[src/rtl/gost_decrypt_pkg.sv]
// Shared constants, state encoding, Magma Pi tables and key-schedule helpers for the GOST decryption core.
package gost_decrypt_pkg;

    localparam int unsigned ROUNDS    = 32;
    localparam int unsigned BLK_W     = 64;
    localparam int unsigned KEY_W     = 256;
    localparam int unsigned WORD_W    = 32;
    localparam int unsigned CNT_W     = 5;
    localparam int unsigned ROL_AMT   = 11;
    localparam int unsigned DEC_SPLIT = 8;
    localparam int unsigned ENC_SPLIT = 24;

    typedef enum logic [1:0] {
        ST_IDLE = 2'd0,
        ST_RUN  = 2'd1,
        ST_DONE = 2'd2
    } state_e;

    // Magma Pi0..Pi7; row 0 substitutes the least significant nibble
    localparam logic [3:0] PI [8][16] = '{
        '{4'd12, 4'd4,  4'd6,  4'd2,  4'd10, 4'd5,  4'd11, 4'd9,  4'd14, 4'd8,  4'd13, 4'd7,  4'd0,  4'd3,  4'd15, 4'd1 },
        '{4'd6,  4'd8,  4'd2,  4'd3,  4'd9,  4'd10, 4'd5,  4'd12, 4'd1,  4'd14, 4'd4,  4'd7,  4'd11, 4'd13, 4'd0,  4'd15},
        '{4'd11, 4'd3,  4'd5,  4'd8,  4'd2,  4'd15, 4'd10, 4'd13, 4'd14, 4'd1,  4'd7,  4'd4,  4'd12, 4'd9,  4'd6,  4'd0 },
        '{4'd12, 4'd8,  4'd2,  4'd1,  4'd13, 4'd4,  4'd15, 4'd6,  4'd7,  4'd0,  4'd10, 4'd5,  4'd3,  4'd14, 4'd9,  4'd11},
        '{4'd7,  4'd15, 4'd5,  4'd10, 4'd8,  4'd1,  4'd6,  4'd13, 4'd0,  4'd9,  4'd3,  4'd14, 4'd11, 4'd4,  4'd2,  4'd12},
        '{4'd5,  4'd13, 4'd15, 4'd6,  4'd9,  4'd2,  4'd12, 4'd10, 4'd11, 4'd7,  4'd8,  4'd1,  4'd4,  4'd3,  4'd14, 4'd0 },
        '{4'd8,  4'd14, 4'd2,  4'd5,  4'd6,  4'd9,  4'd1,  4'd12, 4'd15, 4'd4,  4'd11, 4'd0,  4'd13, 4'd10, 4'd3,  4'd7 },
        '{4'd1,  4'd7,  4'd14, 4'd13, 4'd0,  4'd5,  4'd8,  4'd3,  4'd4,  4'd15, 4'd10, 4'd6,  4'd9,  4'd12, 4'd11, 4'd2 }
    };

    function automatic logic [3:0] s_box(input logic [2:0] row, input logic [3:0] x);
        return PI[row][x];
    endfunction

    // Zero-based subkey index for round r: ascending before the split, descending after it
    function automatic logic [2:0] key_sel(input logic [CNT_W-1:0] r, input logic enc);
        logic [CNT_W-1:0] split;
        split = enc ? CNT_W'(ENC_SPLIT) : CNT_W'(DEC_SPLIT);
        return (r < split) ? r[2:0] : (3'd7 - r[2:0]);
    endfunction

    // K1 lives in the top word of the key
    function automatic logic [WORD_W-1:0] key_word(input logic [KEY_W-1:0] key, input logic [2:0] sel);
        return WORD_W'(key >> {~sel, 5'd0});
    endfunction

endpackage

[src/rtl/gost_decrypt_round.sv]
// Combinational Magma round function g(k,a) = ROL11(Pi(a + k)).
module gost_decrypt_round
    import gost_decrypt_pkg::*;
(
    input  logic [WORD_W-1:0] a_i,
    input  logic [WORD_W-1:0] k_i,
    output logic [WORD_W-1:0] g_c
);

    logic [WORD_W-1:0] sum;
    logic [WORD_W-1:0] sub;

    always_comb begin
        sum = a_i + k_i;
        sub = '0;
        for (int i = 0; i < 8; i++) begin
            sub[i*4 +: 4] = s_box(3'(i), sum[i*4 +: 4]);
        end
        g_c = (sub << ROL_AMT) | (sub >> (WORD_W - ROL_AMT));
    end

endmodule

[src/rtl/gost_decrypt.sv]
// Iterative Magma decryption core, one Feistel round per clock, start/done handshake.
// Optional GOST_DEC_ENC_MODE_EN adds a mode input selecting the encryption key order.
module gost_decrypt
    import gost_decrypt_pkg::*;
(
    input  logic              clk,
    input  logic              rstn,
    input  logic              start,
    input  logic [KEY_W-1:0]  key,
    input  logic [BLK_W-1:0]  iblock,
    output logic              busy,
    output logic              done,
    output logic [BLK_W-1:0]  oblock
`ifdef GOST_DEC_ENC_MODE_EN
    ,
    input  logic              mode
`endif
);

    state_e              state_q, state_d;
    logic [CNT_W-1:0]    r_q, r_d;
    logic [KEY_W-1:0]    key_q, key_d;
    logic [WORD_W-1:0]   a1_q, a1_d;
    logic [WORD_W-1:0]   a0_q, a0_d;
    logic [BLK_W-1:0]    oblock_q, oblock_d;
    logic                busy_q, busy_d;
    logic                done_q, done_d;
    logic                enc_q, enc_d;
    logic                enc_in;
    logic [WORD_W-1:0]   rkey;
    logic [WORD_W-1:0]   g;

`ifdef GOST_DEC_ENC_MODE_EN
    assign enc_in = mode;
`else
    assign enc_in = 1'b0;
`endif

    assign rkey = key_word(key_q, key_sel(r_q, enc_q));

    gost_decrypt_round u_round (
        .a_i (a0_q),
        .k_i (rkey),
        .g_c (g)
    );

    always_ff @(posedge clk or negedge rstn) begin
        if (!rstn) begin
            state_q  <= ST_IDLE;
            r_q      <= '0;
            key_q    <= '0;
            a1_q     <= '0;
            a0_q     <= '0;
            oblock_q <= '0;
            busy_q   <= 1'b0;
            done_q   <= 1'b0;
            enc_q    <= 1'b0;
        end else begin
            state_q  <= state_d;
            r_q      <= r_d;
            key_q    <= key_d;
            a1_q     <= a1_d;
            a0_q     <= a0_d;
            oblock_q <= oblock_d;
            busy_q   <= busy_d;
            done_q   <= done_d;
            enc_q    <= enc_d;
        end
    end

    // DONE accepts start like IDLE so back-to-back blocks lose no cycle
    always_comb begin
        state_d  = state_q;
        r_d      = r_q;
        key_d    = key_q;
        a1_d     = a1_q;
        a0_d     = a0_q;
        oblock_d = oblock_q;
        enc_d    = enc_q;
        busy_d   = 1'b0;
        done_d   = 1'b0;
        unique case (state_q)
            ST_IDLE, ST_DONE: begin
                state_d = ST_IDLE;
                if (start) begin
                    state_d = ST_RUN;
                    key_d   = key;
                    a1_d    = iblock[BLK_W-1:WORD_W];
                    a0_d    = iblock[WORD_W-1:0];
                    enc_d   = enc_in;
                    r_d     = '0;
                    busy_d  = 1'b1;
                end
            end
            ST_RUN: begin
                if (r_q == CNT_W'(ROUNDS - 1)) begin
                    oblock_d = {g ^ a1_q, a0_q};
                    state_d  = ST_DONE;
                    done_d   = 1'b1;
                end else begin
                    a1_d   = a0_q;
                    a0_d   = g ^ a1_q;
                    r_d    = r_q + CNT_W'(1);
                    busy_d = 1'b1;
                end
            end
            default: state_d = ST_IDLE;
        endcase
    end

    assign busy   = busy_q;
    assign done   = done_q;
    assign oblock = oblock_q;

endmodule
[config.mk]
export PLATFORM = asap7
export DESIGN_NAME = gost_decrypt
export DESIGN_NICKNAME = d
export VERILOG_FILES = /design/src/rtl/gost_decrypt_pkg.sv /design/src/rtl/gost_decrypt_round.sv /design/src/rtl/gost_decrypt.sv
export SDC_FILE = /design/constraint.sdc
export NUM_CORES = 1
export LEC_CHECK = 0
export BUFFER_PORTS_ARGS = -buffer_cell BUFx2_ASAP7_75t_R
export CAP_MARGIN = 5
export CORE_ASPECT_RATIO = 0.7
export CORE_MARGIN = 0.75
export CORE_UTILIZATION = 55
export CORNER = WC
export CTS_BUF_LIST = BUFx8_ASAP7_75t_R
export CTS_CLUSTER_DIAMETER = 30
export DETAILED_ROUTE_END_ITERATION = 8
export GPL_ROUTABILITY_DRIVEN = 0
export PLACE_DENSITY = 0.78
export SLEW_MARGIN = 20
export SYNTH_ARGS = -nofsm -noshare
export SYNTH_HDL_FRONTEND = slang
export SYNTH_SLANG_ARGS = --single-unit
[constraint.sdc]
# times in ps, capacitances in fF
create_clock -name clk -period 1390 [get_ports clk]
set_clock_uncertainty 15 [all_clocks]
set_input_delay 69.5 -clock clk [delete_from_list [all_inputs] [get_ports clk]]
set_output_delay 69.5 -clock clk [all_outputs]
set_load 5 [all_outputs]
==> results of run 1 <==
## worst min-delay path, delay by kind of cell
| kind | cells | cell delay [ps] |
|---|---|---|
| and+or+nand+nor | 1 | 24 |
| AOI/OAI and AO/OA | 1 | 27 |
| buffers and inverters | 2 | 52 |
## flip-flops by register name, indices dropped and copies added (netlist names)
| register | cells |
|---|---|
| done | 1 |
| key_q | 256 |
| oblock | 64 |
| r_q | 5 |
| a0_q | 32 |
| busy | 1 |
| state_q | 2 |
| a1_q | 32 |
## Yosys cell counts, types with 30 or more instances
cell type    count
OA21x2          87
AND3x1         150
INVx1          202
AO21x1         455
BUFx2          156
XNOR2x2         50
AND2x2         168
OAI21x1         34
OA211x2        152
AOI21x1         84
AO32x1          45
NAND2x1        325
DFFASRHQNx1    393
OR3x1           66
BUFx3           30
NOR2x1         229
## layout make-up
type                            instances  share of cell area [%]
Multi-Input combinational cell       2088                    44.3
Sequential cell                       393                    31.2
Timing Repair Buffer                  958                    15.1
Tie cell                              393                    3.60
Clock buffer                           63                    2.31
Inverter                              205                    1.91
Tap cell                              203                    1.24
Clock inverter                         23                   0.245
## stage by stage
step / worst slack (ps) / utilization, %
after floorplan: 348 / -
after global placement: 161 / 61.3
after detailed placement: 146 / 61.3
after CTS: 136 / 68.5
after global routing: 86.9 / 68.9
final: 114 / 68.9
## per-layer routing
metal | routed length, um | track usage, % | vias up
M1 | - | - | 11978
M5 | 445 | 4.29 | 16
M7 | 7 | 0 | -
M6 | 11 | 0 | 4
M3 | 5320 | 32.6 | 3397
M4 | 2010 | 7.30 | 442
M2 | 3590 | 39.1 | 17977
## kinds of logic (layout without fill, tap and decap cells)
kind of cell	count (synthesis)	in the layout
AOI/OAI and AO/OA	949	949
adders and majority gates	9	9
and+or+nand+nor	1038	1038
xor gates and xnor gates	92	92
DFF	393	393
buffers and inverters	413	1249
other	1	393
## cells in the final DEF, fill, tap and decap left out, types with 12 or more instances in the layout
cell type    count
OA33x2          17
OAI21x1         34
AOI21x1         84
TIEHIx1        393
AND2x2         168
OR4x1           19
NAND2x1        325
INVx1          216
OA211x2        152
DFFASRHQNx1    393
NOR2x1         229
XNOR2x1         14
OR2x2           15
AO32x1          45
AND3x1         150
AO221x1         15
XOR2x2          28
BUFx8           65
OR3x1           66
XNOR2x2         50
AO31x2          12
BUFx2          923
AO21x1         455
AND4x1          21
OA21x2          87
NAND3x1         20
## final timing paths
check / end / from / depth (start not counted)
worst max register to register: a0_q[4]$_DFFE_PN0P_ / r_q[4]$_DFFE_PN0P_ / 17
min in group asynchronous: key_q[101]$_DFFE_PN0P_ / rstn / 5
worst min register to register: a1_q[23]$_DFFE_PN0P_ / a1_q[23]$_DFFE_PN0P_ / 1
worst min-delay path: key_q[21]$_DFFE_PN0P_ / key[21] / 4
max in group asynchronous: oblock[55]$_DFFE_PN0P_ / rstn / 7
worst max-delay path: a0_q[4]$_DFFE_PN0P_ / r_q[4]$_DFFE_PN0P_ / 17
==> impl_metrics.yaml, run 1 <==
worst_setup_path:
  regToRegSetupSlack_ps: 114
  cp.arrival_ps: 1377
  cp.required_ps: 1490
  slowest_delay_ps: 142
  path_cells: "NAND2x2, AND2x2, AO32x1, OA211x2, NOR2x1, FAx1, AO31x2, AO31x2, AO21x1, AO221x1, AO22x1, AO221x1, XNOR2x1, OR2x2, OR3x1, OA211x2, AO32x1"
  path_buf_inv: 0
  cp_max_fo: 34
  end_kind: "flop"
  worstSetupStartpointType: "flop"
  crit_slowest_cell: "DFFASRHQNx1"
  critical_path_class: "reg -> reg"
  critPathTopFamily: "compound AO/OA/AOI/OAI gates"
synth:
  synth_compound_area_share_pct: 26.2
  synth_cells: 2895
  synth_xor_area_share_pct: 3.87
  ys_ff_latch: 393
  synthSimpleGateAreaFrac_pct: 24.3
  ys_types: 52
  synth_flop_cell: "DFFASRHQNx1"
  async_flop_share_pct: 100
  syn_area_sq_um: 387
  synth_warnings: 1
  synth_seq_area_share_pct: 38.5
  synth_fa_ha_area_share_pct: 0.324
  synth_top_area_share_pct: 38.5
  synth_comb_area_leader: "compound AO/OA/AOI/OAI gates"
  yosys.area.top_type: "DFFASRHQNx1"
  synthTopCellsByArea: "DFFASRHQNx1 39%, AO21x1 10%, NAND2x1 7.4%"
  synth_area_per_cell_sq_um: 0.134
placement:
  dp_cells: 3705
  io_buffers: 388
  hpwl_um: 8310
  placed_area_sq_um: 424
timing:
  fin_crit_ps: 1276
  fin_crit_sh_pct: 91.8
  maxClockFrequency_ghz: 0.783
  slew_violations: 0
  hold_viol_final: 0
  relSlewSlack_pct: 14.2
  rsz0062_at_grt: "false"
  setup_viol: 0
  fin_hold_ws_ps: 6.60
  fin_tns_setup_ps: 0
  tightestPinTransition_ps: 275
global_route:
  grt_usage_pct: 16.9
  grt_start_max_net_pins: 93
  grt_pass1_wl_um: 16800
  grt_pass1_vias: 30442
  overflow: 0
cts:
  cts_tree: "done"
  clock-sinks: 393
  root_buffer: "BUFx8"
  clock_path_buffers: 3
  cts_hold_buf: 512
  clk_pin_slew_ps: 23
  post_cts.repair.setup_buffers: 0
  htreeDepth: 2
  clock_latency_ps: 130
  numCtsBuffers: 47
run:
  drv_cap: 0
detailed_routing:
  viasPerCell: 7.82
  drc_errors: 0
  wl_per_cell_um: 2.63
  dr.pass1.iters: 4
  vias: 33814
  wirelength_um: 11400
  drt_iter0_drc: 1191
  drtAntennaViolNets: 0
finish:
  num_antenna_cells: 0
  fillers: 3253
  layout.nets: 4410
  syn2layout_area_growth_pct: 23.4
  instances_no_fill: 4326
  regArea_sq_um: 149
  drive_above_1_share_pct: 38.8
  multi_input_area_sq_um: 211
  final_area_sq_um: 477
floorplan:
  start_util_pct: 55.9
  coreArea_sq_um: 692
  die_w_um: 33.2
  dieArea_sq_um: 786
  io_pins: 389
  rows: 81
  die_y_um: 23.7
min_path:
  hold_path_class: "in -> reg"
run_status:
  status: "finished, final reports clean"
Power of run 1 is not shown: default switching activity piles up to over one toggle a cycle in this logic, so the estimate is an artifact.
==> inputs of run 2 (changes only) <==
Settings changed: ABC_AREA set to 1.
==> run 2 against run 1 <==
Core utilization up 0.053 points. Register-to-register slack better by 25 ps. Cell count up 13%. First-iteration DRC count down 37%. Critical path depth up 2. Non-clock buffer count up 147. Cell area up 9.1%. Flip-flop and latch count unchanged. Hold slack worse by 1.2 ps. Fmax up 2.0%. Largest cell class unchanged. Via count up 5.8%. Clock-buffer cell count down 1.
==> impl_metrics.yaml, run 2 <==
run_status:
  status: "finished, final reports clean"
synth:
  yosys.area.top_type: "DFFASRHQNx1"
  synth_warnings: 1
  synth_cells: 3273
  synth_area_per_cell_sq_um: 0.127
  async_flop_share_pct: 100
  synth_common_cells: "462 x INVx1, 438 x AOI21x1, 433 x AO21x1, 393 x DFFASRHQNx1, 358 x NOR2x1"
  synth.most_common_cell: "INVx1"
  synthTopCellsByArea: "DFFASRHQNx1 36%, AOI21x1 12%, AO21x1 9.1%"
  ys_types: 39
  ys_ff_latch: 393
  synth_seq_area_share_pct: 35.7
  synth_flop_cell: "DFFASRHQNx1"
  synth_top_area_share_pct: 35.7
  syn_area_sq_um: 417
detailed_routing:
  drt_iter0_drc: 746
  drt-m2-wl_um: 3870
  viasPerCell: 7.34
  vias: 35785
  wirelength_um: 12000
  drc_errors: 0
  dr.pass1.iters: 6
  m3_length_um: 6040
  drtAntennaViolNets: 0
  wl_per_cell_um: 2.46
  m4WireLength_um: 1710
worst_setup_path:
  critPathTopFamily: "simple AND/OR/NAND/NOR gates"
  slowest_delay_ps: 161
  crit_slowest_cell: "DFFASRHQNx1"
  regToRegSetupSlack_ps: 138
  cp.arrival_ps: 1330
  cp.required_ps: 1468
  crit_start: "r_q[4]$_DFFE_PN0P_"
  crit_top_cell: "NAND2x1"
  reg2reg_from: "r_q[4]$_DFFE_PN0P_"
  end_kind: "flop"
  cp_max_fo: 34
  critical_path_class: "reg -> reg"
  path_cells: "NAND2x2, XOR2x2, BUFx6f, OAI21x1, AO21x1, AOI21x1, NOR2x1, NAND2x1, NOR2x1, NAND2x1, NOR2x1, NAND2x1, NAND2x1, XOR2x2, NOR2x2, OAI21x1, AND3x2, NOR3x1, OAI21x1"
  worstSetupStartpointType: "flop"
  path_buf_inv: 1
timing:
  hold_viol_final: 0
  tightestPinTransition_ps: 276
  maxClockFrequency_ghz: 0.799
  relSlewSlack_pct: 13.7
  fin_tns_setup_ps: 0
  rsz0062_at_grt: "false"
  setup_viol: 0
  slew_violations: 0
  fin_crit_ps: 1252
  fin_crit_sh_pct: 90.1
cts:
  clock-sinks: 393
  cts_hold_buf: 615
  clk_pin_slew_ps: 23
  cts_tree: "done"
  post_cts.repair.setup_buffers: 0
  clock_latency_ps: 134
  htreeDepth: 2
  numCtsBuffers: 48
  clock_path_buffers: 3
  root_buffer: "BUFx8"
finish:
  largest_reg_flops: 256
  regMostFlops: "key_q"
  final_cell_mix: "1057 x BUFx2, 468 x INVx1, 438 x AOI21x1, 433 x AO21x1"
  num_antenna_cells: 0
  syn2layout_area_growth_pct: 24.8
  drive_above_1_share_pct: 30.0
  final_common_cell: "BUFx2"
  fillers: 3826
  layout.nets: 4949
floorplan:
  coreArea_sq_um: 755
  start_util_pct: 55.2
  rows: 85
  die_w_um: 34.4
  die_y_um: 24.5
  dieArea_sq_um: 844
  io_pins: 389
min_path:
  min_from: "key[76]"
  hold_path_class: "in -> reg"
global_route:
  grt_pass1_vias: 32232
  grt_usage_pct: 16.7
  overflow: 0
  grt_pass1_wl_um: 17800
  grt_start_max_net_pins: 90
run:
  drv_cap: 0
placement:
  hpwl_um: 8550
  io_buffers: 388
## run 2: cells by family after synthesis
kind of cell | after synthesis | synth area share [%]
AO/OA/AOI/OAI | 1242 | 31.7
AND/OR/NAND/NOR | 910 | 21.1
buffers and inverters | 667 | 9.07
flip-flops | 393 | 35.7
XOR/XNOR | 59 | 2.27
adder cells (fa/ha/maj) | 1 | 0.0490
other | 1 | 0.0105
## run 2: path summary, 6_finish.rpt
kind | end | depth (start not counted)
setup reg to reg | a0_q[6]$_DFFE_PN0P_ | 19
min in group asynchronous | oblock[23]$_DFFE_PN0P_ | 4
max in group asynchronous | key_q[236]$_DFFE_PN0P_ | 7
hold / removal | key_q[76]$_DFFE_PN0P_ | 4
setup / recovery | a0_q[6]$_DFFE_PN0P_ | 19
hold reg to reg | oblock[39]$_DFFE_PN0P_ | 1
## run 2: metrics by stage
step	area, sq um	util, %	hold WS [ps]	instances	setup slack (ps)
2_1_floorplan	434	-	26.3	3665	404
3_3_place_gp	457	60.5	68.3	4119	189
3_5_place_dp	458	60.7	69.0	4125	183
4_1_cts	515	68.3	0.0150	4827	175
5_1_grt	520	69.0	0.0956	4875	106
6_report	520	69.0	5.37	4875	138
## run 2: cell type report
type | count | area, sq um | share of cell area [%]
clock inverters | 25 | 1.50 | 0.289
inverters | 472 | 21.0 | 4.04
well taps | 213 | 6.21 | 1.19
multi-input cells | 2212 | 230 | 44.2
tie cells | 393 | 17.2 | 3.30
flip-flops and latches | 393 | 149 | 28.6
repair buffers | 1105 | 84.6 | 16.3
clock buffers | 62 | 10.8 | 2.08
## run 2: routing by layer
layer | part of all wire, % | vias to the layer above | global-route usage (%)
M2 | 32 | 19285 | 38.7
M5 | 3.0 | 2 | 3.16
M1 | - | 13016 | -
M6 | 0.025 | 0 | 0
M3 | 50 | 3050 | 34.8
M7 | 0 | - | 0
M4 | 14 | 432 | 4.71
## run 2: worst min-delay path, stage by stage
cell and delay, ps:
BUFx2 23, BUFx2 27, AND3x1 28, AO21x1 29
Power of run 2 is left out for the same reason.
==> inputs of run 3 (changes only) <==
Settings changed: CORE_UTILIZATION 55 to 50, PLACE_DENSITY 0.78 to 0.72.
==> run 3 against run 2 <==
Via count down 0.34%. Fmax down 0.98%. Register-to-register slack worse by 12 ps. Largest cell class unchanged. Setup slack worse by 12 ps. Non-clock buffer count up 6. Critical path depth up 4. Core utilization down 6.1 points. Hold slack better by 1.9 ps.
==> impl_metrics.yaml, run 3 (same netlist as run 2, synthesis figures left out) <==
worst_setup_path:
  cp.arrival_ps: 1341
  critPathTopFamily: "simple AND/OR/NAND/NOR gates"
  reg2reg_from: "r_q[0]$_DFFE_PN0P_"
  slowest_delay_ps: 147
  critical_path_class: "reg -> reg"
  path_cells: "AOI21x1, INVx5, NAND2x2, BUFx5, NOR2x1, AOI211x1, OAI21x1, AOI21x1, NOR2x2, NAND2x1, NOR2x1, NAND2x1, NOR2x1, NOR2x1, INVx1, OAI21x1, NAND2x2, NAND2x2, NAND2x1, AND2x2, OAI21x1, AOI21x1, OAI21x1"
  worstSetupStartpointType: "flop"
  cp_max_fo: 24
  regToRegSetupSlack_ps: 126
  end_kind: "flop"
  reg2reg_depth: 23
  r2r-end: "a0_q[10]$_DFFE_PN0P_"
  cp.required_ps: 1467
  crit_slowest_cell: "DFFASRHQNx1"
  path_buf_inv: 3
global_route:
  grt_pass1_wl_um: 17900
  overflow: 0
  grt_usage_pct: 15.4
  grt_pass1_vias: 31877
  grt_start_max_net_pins: 95
finish:
  syn2layout_area_growth_pct: 25.0
  drive_above_1_share_pct: 29.9
  largest_reg_flops: 256
  final_cell_mix: "1063 x BUFx2, 473 x INVx1, 438 x AOI21x1, 433 x AO21x1"
  regMostFlops: "key_q"
  layout.nets: 4954
  final_common_cell: "BUFx2"
  num_antenna_cells: 0
min_path:
  whs_path_depth: 4
  hold_path_end: "key_q[10]$_DFFE_PN0P_"
  min_from: "key[10]"
  hold_path_class: "in -> reg"
timing:
  fin_tns_setup_ps: 0
  setup_viol: 0
  maxClockFrequency_ghz: 0.791
  rsz0062_at_grt: "false"
  relSlewSlack_pct: 17.0
  fin_crit_sh_pct: 90.9
  hold_viol_final: 0
  fin_crit_ps: 1264
  fin_hold_ws_ps: 7.29
  tightestPinTransition_ps: 266
  slew_violations: 0
cts:
  post_cts.repair.setup_buffers: 0
  clock_latency_ps: 135
  clk_pin_slew_ps: 23
  clock-sinks: 393
  cts_tree: "done"
  numCtsBuffers: 47
  clock_path_buffers: 3
  cts_hold_buf: 644
  htreeDepth: 2
  root_buffer: "BUFx8"
run:
  drv_cap: 0
floorplan:
  dieArea_sq_um: 924
  rows: 89
  io_pins: 389
  start_util_pct: 50.3
  die_w_um: 36.0
  die_y_um: 25.7
  coreArea_sq_um: 829
placement:
  hpwl_um: 8600
  io_buffers: 388
detailed_routing:
  drc_errors: 0
  wirelength_um: 12000
  drtAntennaViolNets: 0
  dr.pass1.iters: 4
  m3_length_um: 6050
  wl_per_cell_um: 2.46
  drt_iter0_drc: 872
  maxUsedRoutingLayer: "M7"
  drt-m2-wl_um: 4070
  vias: 35662
  m4WireLength_um: 1580
  viasPerCell: 7.29
run_status:
  status: "finished, final reports clean"
[run 3: cell types whose count changed in the layout (fill, tap and decap cells not counted), sizes merged]
cell     previous run  this run
BUF              1167      1172
INV               497       496
CKINVDC             0         1
[run 3: worst max path at each step]
stage	startpoint	endpoint	slack, ps	cells after the start
after detailed placement	r_q[3]$_DFFE_PN0P_	a0_q[4]$_DFFE_PN0P_	154	22
after global placement	r_q[3]$_DFFE_PN0P_	a0_q[6]$_DFFE_PN0P_	180	21
final	r_q[0]$_DFFE_PN0P_	a0_q[10]$_DFFE_PN0P_	126	23
after CTS	r_q[3]$_DFFE_PN0P_	a0_q[10]$_DFFE_PN0P_	147	23
after global routing	r_q[0]$_DFFE_PN0P_	a0_q[10]$_DFFE_PN0P_	81	23
after floorplan	r_q[4]$_DFFE_PN0P_	a0_q[0]$_DFFE_PN0P_	404	24
[run 3: metal layers]
layer / up-vias / global-route usage, %
M2: 19401 / 35.7
M7: - / 0
M4: 371 / 4.49
M3: 2851 / 32.0
M6: 2 / 0
M1: 13027 / -
M5: 10 / 2.77
[run 3: worst reg2reg max path: stages (launching register included)]
cell	delay (ps)
DFFASRHQNx1	147
AOI21x1	124
INVx5	76
NAND2x2	104
BUFx5	107
NOR2x1	51
AOI211x1	30
OAI21x1	26
AOI21x1	45
NOR2x2	49
NAND2x1	43
NOR2x1	39
NAND2x1	40
NOR2x1	24
NOR2x1	36
INVx1	24
OAI21x1	38
NAND2x2	37
NAND2x2	31
NAND2x1	26
AND2x2	38
OAI21x1	26
AOI21x1	20
OAI21x1	23
[run 3: final cells by class]
type                            count  area, sq um
Clock buffer                       61         10.7
Tie cell                          393         17.2
Fill cell                        4271          308
Timing Repair Buffer             1111         85.1
Tap cell                          223         6.50
Inverter                          472         21.0
Clock inverter                     25         1.65
Multi-Input combinational cell   2212          230
Sequential cell                   393          149
[run 3: metrics by stage]
step,cell area [sq um],instances,worst slack (ps),utilization (%)
global placement,457,4122,180,55.1
CTS,516,4852,147,62.2
detailed placement,457,4122,154,55.1
floorplan,434,3665,404,-
finish,521,4890,126,62.9
global route,521,4890,80.7,62.9
Power of run 3 is left out for the same reason.
